**src/rtl/norm_share_sched.sv**
```systemverilog
// -----------------------------------------------------------------------------
// norm_share_sched
//
// Shares one post-add normalizer between NUM_REQ FMA lanes. A round-robin
// arbiter picks one requesting lane per cycle. Stage A holds the accepted
// word and computes its leading-zero count. Stage B registers the shifted
// significand, the adjusted exponent and the lane id for the rounding stage.
// Results leave through a valid/ready handshake with a latency of two cycles.
//
// Ports
//   clk        : clock, rising edge
//   rst_n      : asynchronous active-low reset
//   req_valid  : per-lane request valid                  [NUM_REQ]
//   req_ready  : per-lane accept, at most one bit high    [NUM_REQ]
//   req_data   : lane i raw word at [i*IN_W +: IN_W]      [NUM_REQ*IN_W]
//   req_exp    : lane i exponent at [i*EXP_WIDTH +: EXP_WIDTH]
//   out_valid  : result valid
//   out_ready  : downstream accept
//   out_sig    : normalized significand (top SIG_WIDTH+1 bits after shift)
//   out_exp    : adjusted exponent
//   out_id     : originating lane
//   out_zero   : input word was all zero
//   busy       : stage A or stage B holds an entry
//   out_uflow  : exponent clamped to 0          (NORM_EXP_SAT_EN only)
//   out_oflow  : exponent clamped to all ones   (NORM_EXP_SAT_EN only)
//
// Build option
//   NORM_EXP_SAT_EN : when defined, the exponent is computed signed at
//                     EXP_WIDTH+2 bits and saturated, and out_uflow/out_oflow
//                     are added. When undefined, the exponent wraps modulo
//                     2^EXP_WIDTH.
// -----------------------------------------------------------------------------
module norm_share_sched #(
    parameter int SIG_WIDTH  = 23,
    parameter int EXP_WIDTH  = 8,
    parameter int NUM_REQ    = 2,
    parameter int EXP_OFFSET = 31,
    localparam int IN_W      = 3 * (SIG_WIDTH + 1) + 6
) (
    input  logic                           clk,
    input  logic                           rst_n,
    input  logic [NUM_REQ-1:0]             req_valid,
    output logic [NUM_REQ-1:0]             req_ready,
    input  logic [NUM_REQ*IN_W-1:0]        req_data,
    input  logic [NUM_REQ*EXP_WIDTH-1:0]   req_exp,
    output logic                           out_valid,
    input  logic                           out_ready,
    output logic [SIG_WIDTH:0]             out_sig,
    output logic [EXP_WIDTH-1:0]           out_exp,
    output logic [1:0]                     out_id,
    output logic                           out_zero,
`ifdef NORM_EXP_SAT_EN
    output logic                           out_uflow,
    output logic                           out_oflow,
`endif
    output logic                           busy
);

    localparam int SIG_W = SIG_WIDTH + 1;
    localparam int NUM_W = $clog2(IN_W + 1);

    // ------------------------------------------------------------------
    // State
    // ------------------------------------------------------------------
    logic [1:0]           rr_ptr_q, rr_ptr_d;

    logic                 a_vld_q, a_vld_d;
    logic [IN_W-1:0]      a_data_q, a_data_d;
    logic [EXP_WIDTH-1:0] a_exp_q, a_exp_d;
    logic [1:0]           a_id_q, a_id_d;

    logic                 b_vld_q, b_vld_d;
    logic [SIG_W-1:0]     b_sig_q, b_sig_d;
    logic [EXP_WIDTH-1:0] b_exp_q, b_exp_d;
    logic [1:0]           b_id_q, b_id_d;
    logic                 b_zero_q, b_zero_d;
`ifdef NORM_EXP_SAT_EN
    logic                 b_uflow_q, b_uflow_d;
    logic                 b_oflow_q, b_oflow_d;
`endif

    // ------------------------------------------------------------------
    // Pipeline flow control
    // ------------------------------------------------------------------
    logic adv_b;
    logic load_a;

    assign adv_b  = !b_vld_q || out_ready;
    assign load_a = !a_vld_q || adv_b;

    // ------------------------------------------------------------------
    // Round-robin arbitration: position k of the search is lane
    // (rr_ptr + k) mod NUM_REQ; the first valid lane in that order wins.
    // ------------------------------------------------------------------
    logic                 found;
    logic [1:0]           win;
    logic [IN_W-1:0]      sel_data;
    logic [EXP_WIDTH-1:0] sel_exp;
    logic                 grant;
    int                   cand;

    always_comb begin
        found    = 1'b0;
        win      = 2'd0;
        sel_data = '0;
        sel_exp  = '0;
        cand     = 0;
        for (int k = 0; k < NUM_REQ; k++) begin
            cand = int'(rr_ptr_q) + k;
            if (cand >= NUM_REQ) begin
                cand = cand - NUM_REQ;
            end
            for (int i = 0; i < NUM_REQ; i++) begin
                if (!found && req_valid[i] && (cand == i)) begin
                    found    = 1'b1;
                    win      = 2'(i);
                    sel_data = req_data[i*IN_W +: IN_W];
                    sel_exp  = req_exp[i*EXP_WIDTH +: EXP_WIDTH];
                end
            end
        end
    end

    assign grant = found && load_a;

    // req_ready is forced low while reset is asserted so no lane sees an
    // accept that the held-in-reset pipeline would never capture.
    always_comb begin
        req_ready = '0;
        for (int i = 0; i < NUM_REQ; i++) begin
            if (grant && rst_n && (win == 2'(i))) begin
                req_ready[i] = 1'b1;
            end
        end
    end

    always_comb begin
        rr_ptr_d = rr_ptr_q;
        if (grant) begin
            if (win == 2'(NUM_REQ - 1)) begin
                rr_ptr_d = 2'd0;
            end else begin
                rr_ptr_d = win + 2'd1;
            end
        end
    end

    // ------------------------------------------------------------------
    // Stage A: capture
    // ------------------------------------------------------------------
    always_comb begin
        a_vld_d  = a_vld_q;
        a_data_d = a_data_q;
        a_exp_d  = a_exp_q;
        a_id_d   = a_id_q;
        if (load_a) begin
            a_vld_d = grant;
        end
        if (grant) begin
            a_data_d = sel_data;
            a_exp_d  = sel_exp;
            a_id_d   = win;
        end
    end

    // ------------------------------------------------------------------
    // Stage A: leading-zero count, shift, exponent adjust
    // ------------------------------------------------------------------
    logic [NUM_W-1:0]     lz;
    logic                 a_zero;
    logic [SIG_W-1:0]     a_sig;
    logic [EXP_WIDTH-1:0] a_exp_adj;
`ifdef NORM_EXP_SAT_EN
    localparam int AW = EXP_WIDTH + 2;
    logic signed [AW-1:0] exp_wide;
    logic                 a_uflow;
    logic                 a_oflow;
`endif

    // Ascending scan: the highest set bit is the last one written.
    always_comb begin
        lz = NUM_W'(IN_W);
        for (int i = 0; i < IN_W; i++) begin
            if (a_data_q[i]) begin
                lz = NUM_W'(IN_W - 1 - i);
            end
        end
    end

    assign a_zero = (lz == NUM_W'(IN_W));

    always_comb begin
        a_sig     = SIG_W'((a_data_q << lz) >> (IN_W - SIG_W));
`ifdef NORM_EXP_SAT_EN
        a_uflow   = 1'b0;
        a_oflow   = 1'b0;
        exp_wide  = $signed({2'b00, a_exp_q}) + $signed(AW'(EXP_OFFSET))
                    - $signed(AW'(lz));
        if (exp_wide < $signed(AW'(0))) begin
            a_exp_adj = '0;
            a_uflow   = 1'b1;
        end else if (exp_wide > $signed(AW'((1 << EXP_WIDTH) - 1))) begin
            a_exp_adj = '1;
            a_oflow   = 1'b1;
        end else begin
            a_exp_adj = exp_wide[EXP_WIDTH-1:0];
        end
`else
        // exp + (EXP_OFFSET - num) covers both shift directions when the
        // result is allowed to wrap.
        a_exp_adj = a_exp_q + EXP_WIDTH'(EXP_OFFSET) - EXP_WIDTH'(lz);
`endif
        if (a_zero) begin
            a_sig     = '0;
            a_exp_adj = '0;
`ifdef NORM_EXP_SAT_EN
            a_uflow   = 1'b0;
            a_oflow   = 1'b0;
`endif
        end
    end

    // ------------------------------------------------------------------
    // Stage B: output register, held while stalled
    // ------------------------------------------------------------------
    always_comb begin
        b_vld_d   = b_vld_q;
        b_sig_d   = b_sig_q;
        b_exp_d   = b_exp_q;
        b_id_d    = b_id_q;
        b_zero_d  = b_zero_q;
`ifdef NORM_EXP_SAT_EN
        b_uflow_d = b_uflow_q;
        b_oflow_d = b_oflow_q;
`endif
        if (adv_b) begin
            b_vld_d = a_vld_q;
            if (a_vld_q) begin
                b_sig_d   = a_sig;
                b_exp_d   = a_exp_adj;
                b_id_d    = a_id_q;
                b_zero_d  = a_zero;
`ifdef NORM_EXP_SAT_EN
                b_uflow_d = a_uflow;
                b_oflow_d = a_oflow;
`endif
            end
        end
    end

    // ------------------------------------------------------------------
    // Registers
    // ------------------------------------------------------------------
    always_ff @(posedge clk or negedge rst_n) begin
        if (!rst_n) begin
            rr_ptr_q  <= '0;
            a_vld_q   <= 1'b0;
            a_data_q  <= '0;
            a_exp_q   <= '0;
            a_id_q    <= '0;
            b_vld_q   <= 1'b0;
            b_sig_q   <= '0;
            b_exp_q   <= '0;
            b_id_q    <= '0;
            b_zero_q  <= 1'b0;
`ifdef NORM_EXP_SAT_EN
            b_uflow_q <= 1'b0;
            b_oflow_q <= 1'b0;
`endif
        end else begin
            rr_ptr_q  <= rr_ptr_d;
            a_vld_q   <= a_vld_d;
            a_data_q  <= a_data_d;
            a_exp_q   <= a_exp_d;
            a_id_q    <= a_id_d;
            b_vld_q   <= b_vld_d;
            b_sig_q   <= b_sig_d;
            b_exp_q   <= b_exp_d;
            b_id_q    <= b_id_d;
            b_zero_q  <= b_zero_d;
`ifdef NORM_EXP_SAT_EN
            b_uflow_q <= b_uflow_d;
            b_oflow_q <= b_oflow_d;
`endif
        end
    end

    // ------------------------------------------------------------------
    // Outputs
    // ------------------------------------------------------------------
    assign out_valid = b_vld_q;
    assign out_sig   = b_sig_q;
    assign out_exp   = b_exp_q;
    assign out_id    = b_id_q;
    assign out_zero  = b_zero_q;
    assign busy      = a_vld_q || b_vld_q;
`ifdef NORM_EXP_SAT_EN
    assign out_uflow = b_uflow_q;
    assign out_oflow = b_oflow_q;
`endif

endmodule

```
**config.mk**
```make
export PLATFORM = ihp-sg13g2
export DESIGN_NAME = norm_share_sched
export DESIGN_NICKNAME = d
export VERILOG_FILES = /design/src/rtl/norm_share_sched.sv
export SDC_FILE = /design/constraint.sdc
export NUM_CORES = 1
export LEC_CHECK = 0
export BUFFER_PORTS_ARGS = -buffer_cell sg13g2_buf_4
export CAP_MARGIN = 20
export CORE_MARGIN = 20
export CORE_UTILIZATION = 40
export CTS_BUF_LIST = sg13g2_buf_4
export CTS_CLUSTER_DIAMETER = 80
export DETAILED_ROUTE_END_ITERATION = 8
export PLACE_DENSITY = 0.62
export REMOVE_ABC_BUFFERS = 1
export SLEW_MARGIN = 40
export SYNTH_ARGS = -nofsm -noshare
export SYNTH_HDL_FRONTEND = slang
export SYNTH_SLANG_ARGS = --single-unit
```
**constraint.sdc**
```tcl
create_clock -name clk -period 2.8 [get_ports clk]
set_input_delay 0.56 -clock clk [delete_from_list [all_inputs] [get_ports clk]]
set_output_delay 0.56 -clock clk [all_outputs]
set_load 0.01 [all_outputs]
```
==> flow_summary.toml, run 1 <==
[setup_path]
critPathArrivalTime_ps = 2910
worstReg2RegEnd = "out_sig[15]$_DFFE_PN0P_"
timing.rr.start = "a_data_q[75]$_DFFE_PN0P_"
worstSetupStartpointType = "flip-flop"
reg2regPathDepth = 13
cp.required_ps = 3050
worstSetupStartpoint = "a_data_q[75]$_DFFE_PN0P_"
cp_max_fo = 8
crit_type = "reg2reg"
r2r_slack_ps = 150
cp-end-kind = "flip-flop"

[route]
drtIter0Drc = 759
wl_mm = 61.9
drc_errors = 0
postRouteAntennaNets = 0
num_vias = 12415
route.detailed.wl_per_inst_um = 35.0
dr.pass1.iters = 4
vias_per_cell = 7.02

[final_layout]
final_core_util_pct = 46.8
design_area_sq_um = 25200
synthToLayoutAreaGrowth_pct = 15.2
antenna_cells = 0
final_common_cell = "buf_4"
final_cell_mix = "266 x buf_4, 214 x buf_1, 142 x o21ai_1"
layout-drive-gt1-share_pct = 19.2
final_nets = 1944

[timing]
drv_slew = 0
period_needed_ps = 2650
hold_viol_final = 0
worst_pin_slew_ps = 408
finClkSkew_ps = 13.2
finalSetupTns_ps = 0
drv_fanout = 1
maxSlewHeadroom_pct = 83.7
rsz0062_at_grt = "yes"
fmax_mhz = 377
fin_hold_ws_ps = 290
finalCritPeriodShare_pct = 94.8
setup_violations = 0

[die]
num_rows = 61
ios = 216
tap_cells = 0
initial_utilization_pct = 40.6
die_height_um = 274
core_sq_um = 53800
die_x_um = 274
die-area_sq_um = 74900

[global_routing]
grt_pass1_wl_mm = 93.3
track_usage_pct = 10.6
grt_start_max_net_pins = 17
grt_pass1_vias = 12709
antenna_found_initial = 0
grt-ovfl-total = 0

[logic_synthesis]
ys_types = 40
synth_area_sq_um = 21800
synth_cells = 1464
seq_area_frac_synth_pct = 27.8
yosys_warnings = 1
avgSynthCellArea_sq_um = 14.9
synth-seq-cells = 124

[placement]
placed_area_sq_um = 24400
gp_congestion = 0.603
dpl.hpwl_mm = 51.8
io_buffers = 214

[cts]
h-tree-depth = 5
clk_latency_ps = 390
ctsHoldBuffers = 0
clk_pin_slew_ps = 40
cts_root_buf = "buf_4"
clockBufferDepth = 3
clock-sinks = 124
cts_inserted_buffers = 49
cts_tree = "done"

[outcome]
status = "finished with violations"
violations = "fanout limit"

[hold_path]
hold_end = "out_exp[4]$_DFFE_PN0P_"
hold_depth = 2
holdCritStartpoint = "out_exp[4]$_DFFE_PN0P_"
hp-class = "reg2reg"

[flow_run]
cap_violations = 0

[pwr]
p_per_area_nw_per_um2 = 312
ir_worst_vdd_v = 0.00901
p_leak_uw = 1.94
-- area by class of cell --
| class | count | area [sq um] |
|---|---|---|
| fill | 3253 | 28600 |
| multi-input combinational | 1059 | 12800 |
| sequential | 124 | 6070 |
| timing repair buffer | 472 | 5190 |
| clock buffer | 49 | 711 |
| inverter | 60 | 385 |
| clock inverter | 4 | 21.8 |
| tie | 1 | 7.26 |
-- how the worst max path moves through the flow --
| stage | to | slack, ps |
|---|---|---|
| after floorplan | a_data_q[12]$_DFFE_PN0P_ | -2290 |
| after global placement | out_sig[19]$_DFFE_PN0P_ | 150 |
| after detailed placement | out_sig[16]$_DFFE_PN0P_ | 140 |
| after CTS | out_sig[16]$_DFFE_PN0P_ | 130 |
| after global routing | out_sig[15]$_DFFE_PN0P_ | -5 |
| final | out_sig[15]$_DFFE_PN0P_ | 150 |
-- registers in the layout, indices dropped and copies added (netlist names) --
| name | flops |
|---|---|
| a_vld_q | 1 |
| out_exp | 8 |
| a_data_q | 78 |
| a_exp_q | 8 |
| out_sig | 24 |
| a_id_q | 1 |
| out_valid | 1 |
| rr_ptr_q | 1 |
| out_id | 1 |
| out_zero | 1 |
-- Yosys cell counts --
master | instances | share of area, %
o21ai_1 | 142 | 5.9
nand2_1 | 141 | 4.7
dfrbpq_1 | 124 | 28
a21oi_1 | 104 | 4.3
a22oi_1 | 101 | 5.0
buf_1 | 84 | 2.8
nor2_1 | 70 | 2.3
a221oi_1 | 67 | 4.5
mux4_1 | 67 | 12
nand3_1 | 63 | 2.6
buf_2 | 62 | 2.6
inv_1 | 55 | 1.4
mux2_1 | 54 | 4.5
buf_4 | 48 | 3.2
nor3_1 | 31 | 1.3
and2_1 | 29 | 1.2
or2_1 | 27 | 1.1
nand2b_1 | 25 | 1.0
a21o_1 | 23 | 1.3
nor2b_1 | 21 | 0.87
buf_8 | 20 | 2.2
nor4_1 | 15 | 0.75
nor4_2 | 15 | 1.5
and3_1 | 14 | 0.81
nand4_1 | 11 | 0.55
xnor2_1 | 7 | 0.47
and4_1 | 6 | 0.40
buf_16 | 6 | 1.2
nand3b_1 | 6 | 0.35
a21oi_2 | 5 | 0.33
nor2_2 | 4 | 0.20
or3_1 | 4 | 0.23
or4_1 | 3 | 0.20
inv_2 | 2 | 0.066
inv_8 | 2 | 0.17
nor3_2 | 2 | 0.15
inv_16 | 1 | 0.16
nor2b_2 | 1 | 0.058
tielo | 1 | 0.033
xor2_1 | 1 | 0.066
-- stage by stage --
| stage | setup WS, ps | instances | total power, uW |
|---|---|---|---|
| after global routing | -4.92 | 1769 | 8240 |
| after CTS | 129 | 1764 | 7800 |
| after global placement | 152 | 1711 | 6630 |
| after detailed placement | 145 | 1711 | 6650 |
| final | 147 | 1769 | 7840 |
| after floorplan | -2290 | 1244 | 5540 |
-- logic make-up (layout without fill, tap and decap cells) --
logic type	count (synthesis)	in the layout	synth area share, %
simple gates	488	488	20.3
compound gates	442	442	21.4
buf+inv	280	585	13.7
flops	124	124	27.8
mux	121	121	16.2
xor+xnor	8	8	0.532
other cells	1	1	0.0332
-- worst max-delay path: stages, from the launching register on --
cell and delay (ps):
dfrbpq_1 320, inv_16 50, nand3_1 180, nor4_2 250, nand3_1 230, o21ai_1 230
buf_2 200, buf_1 220, mux2_1 260, and2_1 150, a21oi_1 130, o21ai_1 80
nor4_1 140, a221oi_1 80
-- repair_timing --
action | CTS | global route
setup buffers | 0 | 5
resized for setup | 0 | 3
endpoints found under the setup margin | 0 | 18
-- per-layer routing --
layer   vias up  GRT usage [%]  routed length [um]
Metal5        -              0                 152
Metal4       18          0.741                3920
Metal3      490           17.6               28400
Metal2     5797           25.1               29500
Metal1     6110              -                   -
-- power breakdown --
group          total, uW  internal [uW]  switching, uW
sequential          3210           2900            314
clock               1150            641            504
combinational       3480           1670           1810
Note: power is estimated with default switching activity, not from simulation.
==> inputs of run 2 (changes only) <==
CORE_UTILIZATION = 55   (was 40)
HOLD_SLACK_MARGIN = 0.06   (was unset)
PLACE_DENSITY = 0.81   (was 0.62)
==> run 2 against run 1 <==
Against the previous run:
- the run still ends with fanout limit unresolved
- die area is 24% lower
- utilization up 17 points
- final area is 1.1% lower
- register-to-register slack worse by 70 ps
- hold slack got worse by 1.0 ps
- clock skew is 5.2 ps lower
- critical path type unchanged
- critical endpoint is now out_sig[4]$_DFFE_PN0P_
- largest power group unchanged
==> flow_summary.toml, run 2 (synthesis results as in run 1) <==
[outcome]
status = "finished with violations"
violations = "fanout limit"

[placement]
dpl.hpwl_mm = 48.5
gp_congestion = 0.625
io_buffers = 214
placed_area_sq_um = 24100
post-place-cells = 1679

[global_routing]
grt_pass1_wl_mm = 89.1
grt-ovfl-total = 0
antenna_found_initial = 0
grt_start_max_net_pins = 17
track_usage_pct = 13.2
grt_pass1_vias = 12590

[cts]
clock-sinks = 124
h-tree-depth = 5
clockBufferDepth = 3
clk_pin_slew_ps = 40
cts_root_buf = "buf_4"
clk_latency_ps = 400
ctsHoldBuffers = 0
cts_tree = "done"
cts_inserted_buffers = 49

[die]
die_height_um = 239
die-area_sq_um = 57300
core_sq_um = 39100
num_rows = 52
ios = 216
tap_cells = 0
die_x_um = 239
initial_utilization_pct = 55.9

[setup_path]
cp.required_ps = 3060
cpPeakStageDelay_ps = 330
crit_slowest_cell = "mux4_1"
cp-end-kind = "flip-flop"
crit_type = "reg2reg"
critPathArrivalTime_ps = 2990
cp_common_cell = "a22oi_1"
worstSetupStartpointType = "flip-flop"
critical_path.top_delay_family = "compound AO/OA/AOI/OAI gates"
crit_buf_inv = 3
cp_max_fo = 8
path_cells = "buf_1 > nor2_1 > a21oi_1 > nand3_1 > o21ai_1 > nand3_1 > nand2_2 > buf_8 > buf_1 > mux4_1 > a22oi_1 > and2_1 > a22oi_1 > a21oi_1 > a22oi_1"

[route]
routed-wl-metal4_mm = 5.29
dr_wl_metal3_mm = 26.5
drtIter0Drc = 934
num_vias = 12763
route.detailed.wl_per_inst_um = 34.1
drc_errors = 0
wl_mm = 59.2
wl_metal2_mm = 27.2
dr.pass1.iters = 5
vias_per_cell = 7.35
postRouteAntennaNets = 0

[timing]
period_needed_ps = 2730
hold_viol_final = 0
drv_slew = 0
fin_hold_ws_ps = 289
maxSlewHeadroom_pct = 68.9
setup_violations = 0
finalSetupTns_ps = 0
drv_fanout = 1
worst_pin_slew_ps = 781
finalCritPeriodShare_pct = 97.4
fmax_mhz = 367
finClkSkew_ps = 8.01

[final_layout]
layout-drive-gt1-share_pct = 18.8
largest_reg_flops = 78
final_cells = 1736
final_nets = 1911
design_area_sq_um = 24900
synthToLayoutAreaGrowth_pct = 13.9
top_register = "a_data_q"
antenna_cells = 0
final_common_cell = "buf_4"
final_cell_mix = "265 x buf_4, 195 x buf_1, 142 x o21ai_1"

[hold_path]
hp-class = "reg2reg"

[flow_run]
cap_violations = 0

[pwr]
p_leak_uw = 1.04
ir_worst_vdd_v = 0.00508
p_per_area_nw_per_um2 = 312
[run 2: cell count changes in the layout (fill, tap and decap cells not counted), sizes merged]
cell,change
buf,-33
[run 2: final cells by class]
| class | count | area [sq um] |
|---|---|---|
| Multi-Input combinational cell | 1059 | 12800 |
| Sequential cell | 124 | 6080 |
| Clock inverter | 4 | 21.8 |
| Fill cell | 2038 | 14200 |
| Timing Repair Buffer | 439 | 4920 |
| Clock buffer | 49 | 711 |
| Inverter | 60 | 385 |
| Tie cell | 1 | 7.26 |
[run 2: path summary, 6_finish.rpt]
kind,from,end,slack (ps),cells past startpoint
worst max register to register,a_data_q[48]$_DFFE_PN0P_,out_sig[4]$_DFFE_PN0P_,70,15
worst max-delay path,a_data_q[48]$_DFFE_PN0P_,out_sig[4]$_DFFE_PN0P_,70,15
max in group asynchronous,rst_n,a_exp_q[1]$_DFFE_PN0P_,1590,4
worst min register to register,out_exp[1]$_DFFE_PN0P_,out_exp[1]$_DFFE_PN0P_,290,2
worst min-delay path,out_exp[1]$_DFFE_PN0P_,out_exp[1]$_DFFE_PN0P_,290,2
min in group asynchronous,rst_n,a_data_q[20]$_DFFE_PN0P_,380,1
[run 2: per-stage QoR]
stage | power (uW) | utilization [%] | worst slack, ps
2_1_floorplan | 5540 | - | -2290
3_3_place_gp | 6460 | 61.7 | 162
3_5_place_dp | 6550 | 61.7 | 181
4_1_cts | 7690 | 63.6 | 164
5_1_grt | 8110 | 63.7 | -53.5
6_report | 7760 | 63.7 | 72.0
[run 2: repair_timing]
item                       4_1_cts  5_1_grt
setup endpoints to repair        0       13
setup buffers                    0        4
resized for setup                0        3
[run 2: where the power goes]
part / internal [uW] / switching, uW
Combinational: 1630 / 1750
Sequential: 2900 / 338
Clock: 641 / 502
Total: 5170 / 2590
[run 2: metal layers]
metal   vias up  GRT usage (%)  part of all wire (%)
Metal1     6039              -                     -
Metal5        -         0.0419                  0.24
Metal4       15           1.62                   8.9
Metal2     5953           31.4                    46
Metal3      756           21.2                    45
[run 2: worst min-delay path, cell delays in order, from the launching register on]
cell	delay, ps
dfrbpq_1	180
nand2_1	40
o21ai_1	40
==> inputs of run 3 (changes only) <==
BUFFER_PORTS_ARGS = unset   (was -buffer_cell sg13g2_buf_4)
CORE_MARGIN = 24   (was 20)
CTS_BUF_LIST = sg13g2_buf_16   (was sg13g2_buf_4)
DONT_BUFFER_PORTS = 1   (was unset)
PLACE_DENSITY = 0.74   (was 0.81)
==> run 3 against run 2 <==
Against the previous run:
- the run still ends with fanout limit unresolved
- global-route usage shrank 1.4 points
- flip-flop and latch count is the same
- first-iteration DRC count shrank 16%
- utilization shrank 4.4 points
- combinational power shrank 12%
- register-to-register slack gained 80 ps
- critical path depth is the same
- sequential power grew 2%
- die area grew 6.8%
- worst setup slack gained 75 ps
- final area shrank 6.7%
- largest power group is now clock
==> flow_summary.toml, run 3 (synthesis results as in run 1) <==
[global_routing]
track_usage_pct = 11.9
antenna_found_initial = 0
grt_pass1_wl_mm = 84.0
grt_pass1_vias = 11645
grt_start_max_net_pins = 127
grt-ovfl-total = 0

[setup_path]
cp.required_ps = 2970
worstReg2RegEnd = "out_exp[6]$_DFFE_PN0P_"
r2r_slack_ps = 150
critPathArrivalTime_ps = 2820
crit_type = "reg2reg"
cp-end-kind = "flip-flop"
worstSetupStartpoint = "a_data_q[75]$_DFFE_PN0P_"
reg2regPathDepth = 15
timing.rr.start = "a_data_q[75]$_DFFE_PN0P_"
cp_max_fo = 8
worstSetupStartpointType = "flip-flop"

[timing]
setup_violations = 0
worst_pin_slew_ps = 558
hold_viol_final = 0
setup_ws_ps = 147
period_needed_ps = 2650
finalCritPeriodShare_pct = 94.7
fmax_mhz = 377
drv_fanout = 1
finClkSkew_ps = 7.44
maxSlewHeadroom_pct = 77.8
drv_slew = 0
finalSetupTns_ps = 0

[die]
die_x_um = 247
initial_utilization_pct = 55.8
die_height_um = 247
tap_cells = 0
num_rows = 52
core_sq_um = 39200
ios = 216
die-area_sq_um = 61100

[route]
route.detailed.wl_per_inst_um = 37.3
vias_per_cell = 7.78
dr.pass1.iters = 5
num_vias = 11821
drtIter0Drc = 788
drc_errors = 0
wl_mm = 56.7
postRouteAntennaNets = 0

[hold_path]
hold_depth = 2
holdCritStartpoint = "a_id_q[0]$_DFFE_PN0P_"
hp-class = "reg2reg"
hold_end = "a_id_q[0]$_DFFE_PN0P_"

[cts]
h-tree-depth = 5
cts_tree = "done"
clock-sinks = 124
clk_pin_slew_ps = 20
clockBufferDepth = 3
clk_latency_ps = 290
cts_inserted_buffers = 49
cts_root_buf = "buf_16"

[outcome]
violations = "fanout limit"
status = "finished with violations"

[final_layout]
final_nets = 1694
largest_reg_flops = 78
top_register = "a_data_q"
layout-drive-gt1-share_pct = 7.97
final_common_cell = "buf_1"
synthToLayoutAreaGrowth_pct = 6.32
antenna_cells = 0
final_cell_mix = "182 x buf_1, 142 x o21ai_1, 141 x nand2_1"
design_area_sq_um = 23200

[placement]
gp_congestion = 0.578
pre_cts_ws_ps = 126
io_buffers = 0
dpl.hpwl_mm = 45.9
placed_area_sq_um = 20900

[pwr]
p_per_area_nw_per_um2 = 415
p_leak_uw = 1.15
ir_worst_vdd_v = 0.00978

[flow_run]
cap_violations = 0
## run 3: area by class of cell
cell class / instances / area [sq um]
tie: 1 / 7.26
multi-input combinational: 1059 / 12800
clock buffer: 49 / 2220
inverter: 60 / 385
sequential: 124 / 6070
clock inverter: 4 / 21.8
fill: 2084 / 15900
timing repair buffer: 222 / 1750
## run 3: how the worst max path moves through the flow
stage	endpoint	slack (ps)	depth (start not counted)
2_1_floorplan	a_data_q[12]$_DFFE_PN0P_	-2290	2
3_3_place_gp	out_sig[8]$_DFFE_PN0P_	160	14
3_5_place_dp	out_sig[8]$_DFFE_PN0P_	130	14
4_1_cts	out_sig[8]$_DFFE_PN0P_	110	14
5_1_grt	out_sig[22]$_DFFE_PN0P_	-6	17
6_report	out_exp[6]$_DFFE_PN0P_	150	15
## run 3: worst max-delay path: stages, from the launching register on
cell	delay (ps)
dfrbpq_1	310
inv_16	50
nand3_1	170
nor4_2	250
a221oi_1	220
buf_1	120
buf_1	70
and2_1	80
a221oi_1	310
or2_1	150
o21ai_1	40
buf_1	180
a21o_1	150
a221oi_1	190
a221oi_1	120
nand3b_1	110
## run 3: metrics by stage
| stage | hold WS (ps) | std cells | power (uW) | util [%] |
|---|---|---|---|---|
| after floorplan | 269 | 1244 | 5540 | - |
| after global placement | 282 | 1457 | 6120 | 53.3 |
| after CTS | 297 | 1510 | 9570 | 59.1 |
| final | 297 | 1519 | 9630 | 59.3 |
| after global routing | 311 | 1519 | 10000 | 59.3 |
| after detailed placement | 291 | 1457 | 6180 | 53.3 |
## run 3: per-layer routing
metal,global-route usage (%),routed length [um],vias to the layer above
Metal5,0,102,-
Metal4,0.741,4330,13
Metal3,19.6,26100,614
Metal2,28.0,26100,5579
Metal1,-,-,5615
## run 3: repair_timing
action,in CTS,in global routing
setup endpoints to repair,0,20
setup buffers,0,9
resized for setup,0,8
hold buffers,0,0
## run 3: where the power goes
part           switching [uW]  internal, uW  total [uW]
Combinational            1620          1360        2980
Clock                     836          2530        3370
Sequential                373          2910        3280
